## config.mk

```make
export PLATFORM = ihp-sg13g2
export DESIGN_NAME = alu_sequencer_flat
export DESIGN_NICKNAME = d
export VERILOG_FILES = /design/src/rtl/alu_sequencer_if.sv /design/src/rtl/alu_sequencer.sv /design/src/flat_wrapper.sv
export SDC_FILE = /design/constraint.sdc
export NUM_CORES = 1
export LEC_CHECK = 0
export BUFFER_PORTS_ARGS = -buffer_cell sg13g2_buf_4
export CORE_MARGIN = 24
export CORE_UTILIZATION = 35
export DETAILED_ROUTE_END_ITERATION = 7
export GPL_TIMING_DRIVEN = 0
export PLACE_DENSITY = 0.72
export SLEW_MARGIN = 20
export SYNTH_ARGS = -nofsm -noshare
export SYNTH_HDL_FRONTEND = slang
export SYNTH_SLANG_ARGS = --single-unit
export TNS_END_PERCENT = 5
```

## constraint.sdc

```tcl
create_clock -name clk -period 1.1 [get_ports clk]
set_input_delay 0.055 -clock clk [delete_from_list [all_inputs] [get_ports clk]]
set_output_delay 0.055 -clock clk [all_outputs]
set_load 0.005 [all_outputs]
```

## src/rtl/alu_sequencer_if.sv

```systemverilog
// rtl/alu_sequencer_if.sv - instruction-memory, ALU and register-file control bundle of the ALU sequencer
//
// Ports (master = sequencer side):
//   instr      in   8  instruction memory read data (registered memory)
//   alu_z/n/c/v in  1  ALU status flags, combinational from the ALU
//   imem_addr  out  8  instruction address
//   alu_sel    out  3  ALU operation select
//   rf_ra      out  2  register-file read port A address
//   rf_rb      out  2  register-file read port B address
//   rf_wa      out  2  register-file write address
//   rf_we      out  1  register-file write enable
//   wb_sel     out  1  write-back source: 0 = ALU result, 1 = wb_imm
//   wb_imm     out  8  immediate write-back data
//   flags      out  4  registered {Z,N,C,V}
//   halted     out  1  high while halted
interface alu_sequencer_if;
   logic [7:0] instr;
   logic       alu_z;
   logic       alu_n;
   logic       alu_c;
   logic       alu_v;
   logic [7:0] imem_addr;
   logic [2:0] alu_sel;
   logic [1:0] rf_ra;
   logic [1:0] rf_rb;
   logic [1:0] rf_wa;
   logic       rf_we;
   logic       wb_sel;
   logic [7:0] wb_imm;
   logic [3:0] flags;
   logic       halted;

   modport master (
      input  instr, alu_z, alu_n, alu_c, alu_v,
      output imem_addr, alu_sel, rf_ra, rf_rb, rf_wa, rf_we, wb_sel, wb_imm, flags, halted
   );

   modport slave (
      output instr, alu_z, alu_n, alu_c, alu_v,
      input  imem_addr, alu_sel, rf_ra, rf_rb, rf_wa, rf_we, wb_sel, wb_imm, flags, halted
   );
endinterface

```

## src/rtl/alu_sequencer.sv

```systemverilog
// rtl/alu_sequencer.sv - multi-cycle fetch/decode/execute control FSM for the 8-bit ALU datapath
//
// Ports:
//   clk  in   1  system clock, rising edge
//   rst  in   1  synchronous active-high reset
//   bus  master modport of alu_sequencer_if (memory, ALU, register file, flags, halted)
// Parameters:
//   RESET_PC  PC value loaded on reset
module alu_sequencer #(
   parameter logic [7:0] RESET_PC = 8'h00
) (
   input  logic             clk,
   input  logic             rst,
   alu_sequencer_if.master  bus
);

   typedef enum logic [2:0] {
      S_FETCH,
      S_DECODE,
      S_EXEC,
      S_IMM_WAIT,
      S_IMM,
      S_HALT
   } state_t;

   localparam logic [3:0] OP_LDI  = 4'b1000;
   localparam logic [3:0] OP_JMP  = 4'b1001;
   localparam logic [3:0] OP_JZ   = 4'b1010;
   localparam logic [3:0] OP_JC   = 4'b1011;
   localparam logic [3:0] OP_CMP  = 4'b1100;
   localparam logic [3:0] OP_HALT = 4'b1111;

   // flags_q bit positions within {Z,N,C,V}
   localparam int FLAG_Z = 3;
   localparam int FLAG_C = 1;

   state_t     state_q, state_d;
   logic [7:0] pc_q, pc_d;
   logic [7:0] ir_q, ir_d;
   logic [3:0] flags_q, flags_d;

   logic [3:0] op_ir;
   logic [3:0] op_in;
   logic       ir_is_alu;
   logic       ir_is_cmp;
   logic [7:0] pc_inc;

   assign op_ir     = ir_q[7:4];
   assign op_in     = bus.instr[7:4];
   assign ir_is_alu = ~ir_q[7];
   assign ir_is_cmp = (op_ir == OP_CMP);
   assign pc_inc    = pc_q + 8'd1;   // 8-bit, wraps 0xFF -> 0x00

   always_ff @(posedge clk) begin
      if (rst) begin
         state_q <= S_FETCH;
         pc_q    <= RESET_PC;
         ir_q    <= 8'h00;
         flags_q <= 4'h0;
      end else begin
         state_q <= state_d;
         pc_q    <= pc_d;
         ir_q    <= ir_d;
         flags_q <= flags_d;
      end
   end

   always_comb begin
      state_d    = state_q;
      pc_d       = pc_q;
      ir_d       = ir_q;
      flags_d    = flags_q;
      bus.rf_we  = 1'b0;
      bus.wb_sel = 1'b0;
      bus.wb_imm = 8'h00;

      case (state_q)
         S_FETCH: begin
            state_d = S_DECODE;
         end

         S_DECODE: begin
            // ir is still the previous instruction here, so decode from instr
            ir_d = bus.instr;
            pc_d = pc_inc;
            if (!op_in[3] || op_in == OP_CMP) begin
               state_d = S_EXEC;
            end else if (op_in[3:2] == 2'b10) begin
               state_d = S_IMM_WAIT;
            end else if (op_in == OP_HALT) begin
               state_d = S_HALT;
            end else begin
               state_d = S_FETCH;
            end
         end

         S_EXEC: begin
            bus.rf_we = ir_is_alu;
            flags_d   = {bus.alu_z, bus.alu_n, bus.alu_c, bus.alu_v};
            state_d   = S_FETCH;
         end

         S_IMM_WAIT: begin
            // memory is registered: operand at pc appears on instr next cycle
            state_d = S_IMM;
         end

         S_IMM: begin
            state_d = S_FETCH;
            case (op_ir)
               OP_LDI: begin
                  bus.rf_we  = 1'b1;
                  bus.wb_sel = 1'b1;
                  bus.wb_imm = bus.instr;
                  pc_d       = pc_inc;
               end
               OP_JMP:  pc_d = bus.instr;
               OP_JZ:   pc_d = flags_q[FLAG_Z] ? bus.instr : pc_inc;
               OP_JC:   pc_d = flags_q[FLAG_C] ? bus.instr : pc_inc;
               default: pc_d = pc_inc;
            endcase
         end

         S_HALT: begin
            state_d = S_HALT;
         end

         default: begin
            state_d = S_FETCH;
         end
      endcase
   end

   assign bus.imem_addr = pc_q;
   assign bus.alu_sel   = ir_is_alu ? ir_q[6:4] : (ir_is_cmp ? 3'b001 : 3'b000);
   assign bus.rf_ra     = ir_q[3:2];
   assign bus.rf_wa     = ir_q[3:2];
   assign bus.rf_rb     = ir_q[1:0];
   assign bus.flags     = flags_q;
   assign bus.halted    = (state_q == S_HALT);

endmodule

```

## src/flat_wrapper.sv

```systemverilog
// flat-port wrapper written by rule: the top's interface ports become plain ports
module alu_sequencer_flat 
#(
   parameter logic [7:0] RESET_PC = 8'h00
)
  (clk, rst, bus_instr, bus_alu_z, bus_alu_n, bus_alu_c, bus_alu_v, bus_imem_addr, bus_alu_sel, bus_rf_ra, bus_rf_rb, bus_rf_wa, bus_rf_we, bus_wb_sel, bus_wb_imm, bus_flags, bus_halted);
  alu_sequencer_if bus_i ();
  input  logic clk;
  input  logic rst;
  input wire logic [$bits(bus_i.instr)-1:0] bus_instr;
  input wire logic [$bits(bus_i.alu_z)-1:0] bus_alu_z;
  input wire logic [$bits(bus_i.alu_n)-1:0] bus_alu_n;
  input wire logic [$bits(bus_i.alu_c)-1:0] bus_alu_c;
  input wire logic [$bits(bus_i.alu_v)-1:0] bus_alu_v;
  output wire logic [$bits(bus_i.imem_addr)-1:0] bus_imem_addr;
  output wire logic [$bits(bus_i.alu_sel)-1:0] bus_alu_sel;
  output wire logic [$bits(bus_i.rf_ra)-1:0] bus_rf_ra;
  output wire logic [$bits(bus_i.rf_rb)-1:0] bus_rf_rb;
  output wire logic [$bits(bus_i.rf_wa)-1:0] bus_rf_wa;
  output wire logic [$bits(bus_i.rf_we)-1:0] bus_rf_we;
  output wire logic [$bits(bus_i.wb_sel)-1:0] bus_wb_sel;
  output wire logic [$bits(bus_i.wb_imm)-1:0] bus_wb_imm;
  output wire logic [$bits(bus_i.flags)-1:0] bus_flags;
  output wire logic [$bits(bus_i.halted)-1:0] bus_halted;
  assign bus_i.instr = bus_instr;
  assign bus_i.alu_z = bus_alu_z;
  assign bus_i.alu_n = bus_alu_n;
  assign bus_i.alu_c = bus_alu_c;
  assign bus_i.alu_v = bus_alu_v;
  assign bus_imem_addr = bus_i.imem_addr;
  assign bus_alu_sel = bus_i.alu_sel;
  assign bus_rf_ra = bus_i.rf_ra;
  assign bus_rf_rb = bus_i.rf_rb;
  assign bus_rf_wa = bus_i.rf_wa;
  assign bus_rf_we = bus_i.rf_we;
  assign bus_wb_sel = bus_i.wb_sel;
  assign bus_wb_imm = bus_i.wb_imm;
  assign bus_flags = bus_i.flags;
  assign bus_halted = bus_i.halted;
  alu_sequencer #(.RESET_PC(RESET_PC)) u_core (.clk(clk), .rst(rst), .bus(bus_i));
endmodule
```

==> results of run 1 <==
[layout make-up]
type | count | area share
plain buffers | 11 | 0.02463
clock buffers | 5 | 0.01970
clock inverters | 1 | 0.001478
inverters | 5 | 0.007389
multi-input cells | 134 | 0.3502
flip-flops and latches | 23 | 0.3079
tie cells | 23 | 0.04532
repair buffers | 66 | 0.2433
[kinds of logic after synthesis]
| logic type | synth area share |
|---|---|
| simple gates | 0.2980 |
| other cells | 0.002845 |
| mux | 0.05690 |
| buf+inv | 0.05477 |
| flops | 0.4417 |
| compound gates | 0.1458 |
[worst max path at each step]
stage,startpoint,to,slack [ns],cells after the start
finish,u_core.state_q[2],bus_wb_imm[7],-0.17,8
global route,u_core.state_q[2],bus_wb_imm[7],-0.29,8
CTS,u_core.state_q[2],bus_wb_imm[7],-0.23,9
detailed placement,u_core.state_q[2],bus_wb_imm[7],-0.48,10
global placement,u_core.ir_q[5],u_core.bus.imem_addr[2],-0.22,6
floorplan,u_core.state_q[2],u_core.bus.imem_addr[4],-0.02,7
[power groups by stage]
stage	logic (mW)	clock network [mW]	registers, mW
after floorplan	0.128	0	1.22
after global placement	0.240	0	1.23
after detailed placement	0.252	0	1.23
after CTS	0.261	0.377	1.22
after global routing	0.292	0.413	1.22
final	0.265	0.361	1.22
[flip-flops by register name (all words and copies together), names as in the netlist]
signal / cells
u_core.bus.imem_addr: 8
u_core.ir_q: 8
u_core.bus.flags: 4
u_core.state_q: 3
[placed cells by master (no fill, tap or decap)]
cell type  synthesis  routed
a21o_1             7       7
nand3_1            4       4
inv_1              5       6
a22oi_1            1       1
dfrbpq_2           0       4
nor2_1            14      14
buf_4              1      51
nor3_2             2       2
nand2_1           25      25
buf_1              9      23
buf_8              1       3
a21oi_1           22      21
and2_1            10      10
nor4_1             2       2
nor2_2             1       1
tiehi              1      23
nor2b_1            7       5
nand4_1            2       2
buf_16             0       1
dfrbpq_1          23      19
o21ai_1            8       8
nor3_1             3       3
nor2b_2            1       3
and4_1             1       1
a21oi_2            0       1
nand2b_1          16      16
mux2_1             8       8
buf_2              1       4
[Yosys cell counts]
cell / number
mux2_1: 8
tiehi: 1
a22oi_1: 1
buf_8: 1
o21ai_1: 8
a21o_1: 7
inv_1: 5
buf_1: 9
a21oi_1: 22
buf_2: 1
nor2_1: 14
nor2_2: 1
nand2b_1: 16
and4_1: 1
nor2b_2: 1
and2_1: 10
nor3_2: 2
nor3_1: 3
nand3_1: 4
dfrbpq_1: 23
nand2_1: 25
nor2b_1: 7
nor4_1: 2
buf_4: 1
nand4_1: 2
[metrics by stage]
stage	setup TNS, ns	setup WS [ns]	total power [mW]	std cells	hold slack [ns]
after floorplan	-0.1622	-0.02445	1.349	197	0.1608
after global placement	-2.118	-0.2160	1.469	242	0.2257
after detailed placement	-7.633	-0.4824	1.483	250	0.2336
after CTS	-3.144	-0.2326	1.854	266	0.02025
after global routing	-4.260	-0.2865	1.928	268	0.01589
final	-2.332	-0.1725	1.845	268	0.02998
[worst min-delay path, stage by stage]
cell     delay [ns]
buf_4          0.06
nand2_1        0.03
a21oi_1        0.05
[timing repair]
action	4_1_cts	5_1_grt
setup endpoints to repair	18	26
hold buffers	0	0
resized for setup	16	7
gates cloned	0	0
setup buffers	11	3
pin swaps	7	6
[routing by layer]
metal | up-vias | track usage | part of all wire
Metal4 | 0 | 0 | 0.019
Metal1 | 766 | - | -
Metal3 | 21 | 0.07200 | 0.41
Metal2 | 615 | 0.1354 | 0.57
Metal5 | - | 0 | 0
==> results.cfg, run 1 <==
[route]
metal4_length_um = 120
routed_via_density = 5.231
drt_pass1_iterations = 4
routed-wl-metal3_um = 2639
totalWireLength_um = 6365
wl_per_cell_um = 23.75
dr_total_vias = 1402
drc = 0
drtIter0Drc = 62
drt-metal2-wl_um = 3605
ant_nets = 0

[worst_setup_path]
critPathSlowestCell = dfrbpq_2
rrSetupSlack_ns = -0.12
crit_fanout = 8
crit_chain = nor2b_2 > nand3_1 > buf_4 > buf_16 > nor3_2 > buf_8 > and2_1 > buf_8
critPathLaunchType = register
required_ns = 1.04
crit_path_end_kind = primary output
cpMostUsedCell = buf_8
arrival_ns = 1.22
r2r_cells = 8
worst-path-buf-inv = 4
crit_type = reg2out
timing.rr.end = u_core.bus.imem_addr[5]
r2r_start = u_core.state_q[2]
cpLargestDelayFamily = simple AND/OR/NAND/NOR gates
critPathMaxStageDelay_ns = 0.21

[final_layout]
design.final.nets = 283
diodes = 0
multi_input_area_mm2 = 0.001290
stdcell_area_mm2 = 0.003683
utilization = 0.5461
drive_gt1_frac = 0.2612
area_growth_pct = 44.38
regArea_mm2 = 0.001134
fill_cells = 411

[logic_synthesis]
syn_area_mm2 = 0.002551
synth-seq-area-share = 0.4417
synth.area.top_cells = dfrbpq_1 (44%), a21oi_1 (7.8%), nand2_1 (7.1%)
ys_ff_latch = 23
yosys_warnings = 1
synth_cells = 175
synth_area_per_cell_um2 = 14.58
synth_top_area_share = 0.4417
ys_types = 25
synth_area_leader_cell = dfrbpq_1

[die]
die_x_um = 133.4
dieArea_mm2 = 0.01779
ios = 46
nWellTaps = 0
num_rows = 21
start_util = 0.3783
die_height_um = 133.4
core_mm2 = 0.006744

[sta]
setup_viol = 18
tightest_slew_ns = 0.1844
setup_ws_ns = -0.1725
max_freq_mhz = 785.9
period_share = 1.157
slew_headroom = 0.9265
period_minus_slack_ns = 1.273
slew_viol_final = 0
finalClockSkew_ns = 0.004291
rsz0062_at_grt = yes
hold_viol = 0
drv_fanout = 0

[clock_tree]
h-tree-depth = 2
clock-sinks = 23
cts.path.max_buffers = 2
clk_pin_slew_ns = 0.04
root_buffer = buf_4
clk_latency_ns = 0.19
cts_tree = built
cts_buffers = 5

[power]
p_int_mw = 1.496
clkPwrFrac = 0.196
ir_drop_mv = 2.956
p_sw_frac = 0.1894
leakage_nw = 210.0
power.density_mw_per_mm2 = 501.0
comb_power_share = 0.144
pwr-share-seq = 0.661
p_switching_mw = 0.3495

[global_route]
grt_overflow = 0
grt_start_max_net_pins = 9
grt_pass1_vias = 1498
grt_pass1_wl_um = 9748
antenna_found_initial = 0
grt.total_usage = 0.04999

[placement]
hpwl_um = 4951
numPortBuffers = 45
placed_area_mm2 = 0.003422
place_congestion = 0.4942

[worst_hold_path]
worst_hold_path.endpoint = u_core.bus.flags[0]
worstHoldPathCells = 3
hold_class = in2reg
hp-start = bus_alu_v

[flow_run]
maxCapViolCount = 0

[outcome]
violations = setup timing
status = finished with violations
Note: power is estimated with default switching activity, not from simulation.
==> inputs of run 2 (changes only) <==
--- a/config.mk
+++ b/config.mk
@@ -7,10 +7,10 @@
 export LEC_CHECK = 0
 export BUFFER_PORTS_ARGS = -buffer_cell sg13g2_buf_4
 export CORE_MARGIN = 24
-export CORE_UTILIZATION = 35
+export CORE_UTILIZATION = 47
 export DETAILED_ROUTE_END_ITERATION = 7
 export GPL_TIMING_DRIVEN = 0
-export PLACE_DENSITY = 0.72
+export PLACE_DENSITY = 0.89
 export SLEW_MARGIN = 20
 export SYNTH_ARGS = -nofsm -noshare
 export SYNTH_HDL_FRONTEND = slang
==> run 2 against run 1 <==
  * The run still ends with setup timing unresolved
  * First-iteration DRC count up 81%
  * Die area down 17%
  * Hold slack worse by 0.0071 ns
  * Count of clock-buffer cells in the layout unchanged
  * Global-route usage up 0.86 points
  * Core utilization up 20 points
  * Largest power group unchanged
  * Non-clock buffer count unchanged
  * Routed wire length down 2.0%
==> results.cfg, run 2 (synthesis gave the netlist of run 1 again) <==
[flow_run]
maxCapViolCount = 0

[sta]
period_minus_slack_ns = 1.254
setup_viol = 18
tns_ns = -2.165
period_share = 1.140
max_freq_mhz = 797.7
drv_fanout = 0
finalClockSkew_ns = 0.005598
tightest_slew_ns = 0.1952
hold_viol = 0
slew_headroom = 0.9221
setup_ws_ns = -0.1537
slew_viol_final = 0
rsz0062_at_grt = yes

[die]
core_mm2 = 0.004997
die_x_um = 121.7
dieArea_mm2 = 0.01480
start_util = 0.5105
die_height_um = 121.7
ios = 46
num_rows = 18
nWellTaps = 0

[route]
routed-wl-metal3_um = 2641
totalWireLength_um = 6239
drt_pass1_iterations = 4
dr_total_vias = 1444
metal4_length_um = 173
drc = 0
wl_per_cell_um = 23.28
ant_nets = 0
drtIter0Drc = 112
drt-metal2-wl_um = 3425
routed_via_density = 5.388

[global_route]
grt_use_metal4 = 0
use_metal2 = 0.1558
grt_start_max_net_pins = 9
grt_pass1_wl_um = 9446
grt.busiest_layer = Metal2
grt_pass1_vias = 1454
grt.total_usage = 0.05860
antenna_found_initial = 0
grt_overflow = 0
grt.metal3_usage = 0.08681

[placement]
place_congestion = 0.4831
numPortBuffers = 45
hpwl_um = 4619
placed_area_mm2 = 0.003422
dp.cells = 250

[final_layout]
layout_commonest_cell = buf_4
drive_gt1_frac = 0.2612
stdcell_area_mm2 = 0.003716
design.final.nets = 283
diodes = 0
fin_cells = 268
area_growth_pct = 45.66
mostFrequentLayoutCells = buf_4 (49), nand2_1 (25), buf_1 (23), tiehi (23)

[clock_tree]
cts_buffers = 5
clk_pin_slew_ns = 0.05
root_buffer = buf_4
hold_buffers = 0
clk_latency_ns = 0.20
cts_tree = built
h-tree-depth = 2
cts.path.max_buffers = 2
clock-sinks = 23

[worst_setup_path]
crit_path_end_kind = primary output
critPathLaunchType = register
required_ns = 1.04
crit_fanout = 8
crit_type = reg2out
arrival_ns = 1.20

[power]
leakage_nw = 108.1
power.density_mw_per_mm2 = 499.6
power_mw = 1.857
ir_drop_mv = 3.912

[outcome]
violations = setup timing
status = finished with violations

[worst_hold_path]
hold_class = in2reg
[run 2: power by group]
part,internal (mW),switching [mW]
clock,0.171,0.191
combinational,0.148,0.129
sequential,1.19,0.0330
total,1.50,0.352
[run 2: layer usage]
layer | up-vias | part of all wire
Metal5 | - | 0
Metal4 | 0 | 0.028
Metal3 | 34 | 0.42
Metal2 | 648 | 0.55
Metal1 | 762 | -
[run 2: layout make-up]
class	instances	area (um^2)
Inverter	5	27.22
Tie cell	23	166.9
Fill cell	231	1281
Clock inverter	1	5.443
Sequential cell	23	1130
Clock buffer	5	72.58
Multi-Input combinational cell	134	1294
Buffer	11	105.2
Timing Repair Buffer	66	914.5
[run 2: worst max-delay path, stage by stage (launching register included)]
cell	delay, ns
dfrbpq_1	0.24
nor2_1	0.08
nand3_1	0.10
buf_4	0.11
buf_16	0.07
nor3_2	0.10
buf_8	0.12
and2_1	0.11
buf_8	0.08
[run 2: worst paths after layout]
| kind | start | to | slack [ns] | cells past startpoint |
|---|---|---|---|---|
| setup / recovery | u_core.state_q[1] | bus_wb_imm[0] | -0.15 | 8 |
| hold / removal | bus_alu_v | u_core.bus.flags[0] | 0.02 | 3 |
| setup reg to reg | u_core.state_q[1] | u_core.bus.imem_addr[6] | -0.11 | 8 |
| hold reg to reg | u_core.ir_q[0] | u_core.ir_q[0] | 0.30 | 2 |
[run 2: through the flow]
stage | utilization | hold WS, ns | setup WS (ns)
floorplan | - | 0.1608 | -0.02445
global placement | 0.6732 | 0.2253 | -0.1970
detailed placement | 0.6848 | 0.2300 | -0.4663
CTS | 0.7338 | 0.02376 | -0.2031
global route | 0.7436 | 0.01460 | -0.2426
finish | 0.7436 | 0.02288 | -0.1537
[run 2: what timing repair did]
action | CTS | global route
pin swaps | 12 | 4
endpoints found under the setup margin | 18 | 26
hold endpoints to repair | 0 | 0
gates resized for setup | 18 | 8
setup buffers | 10 | 4
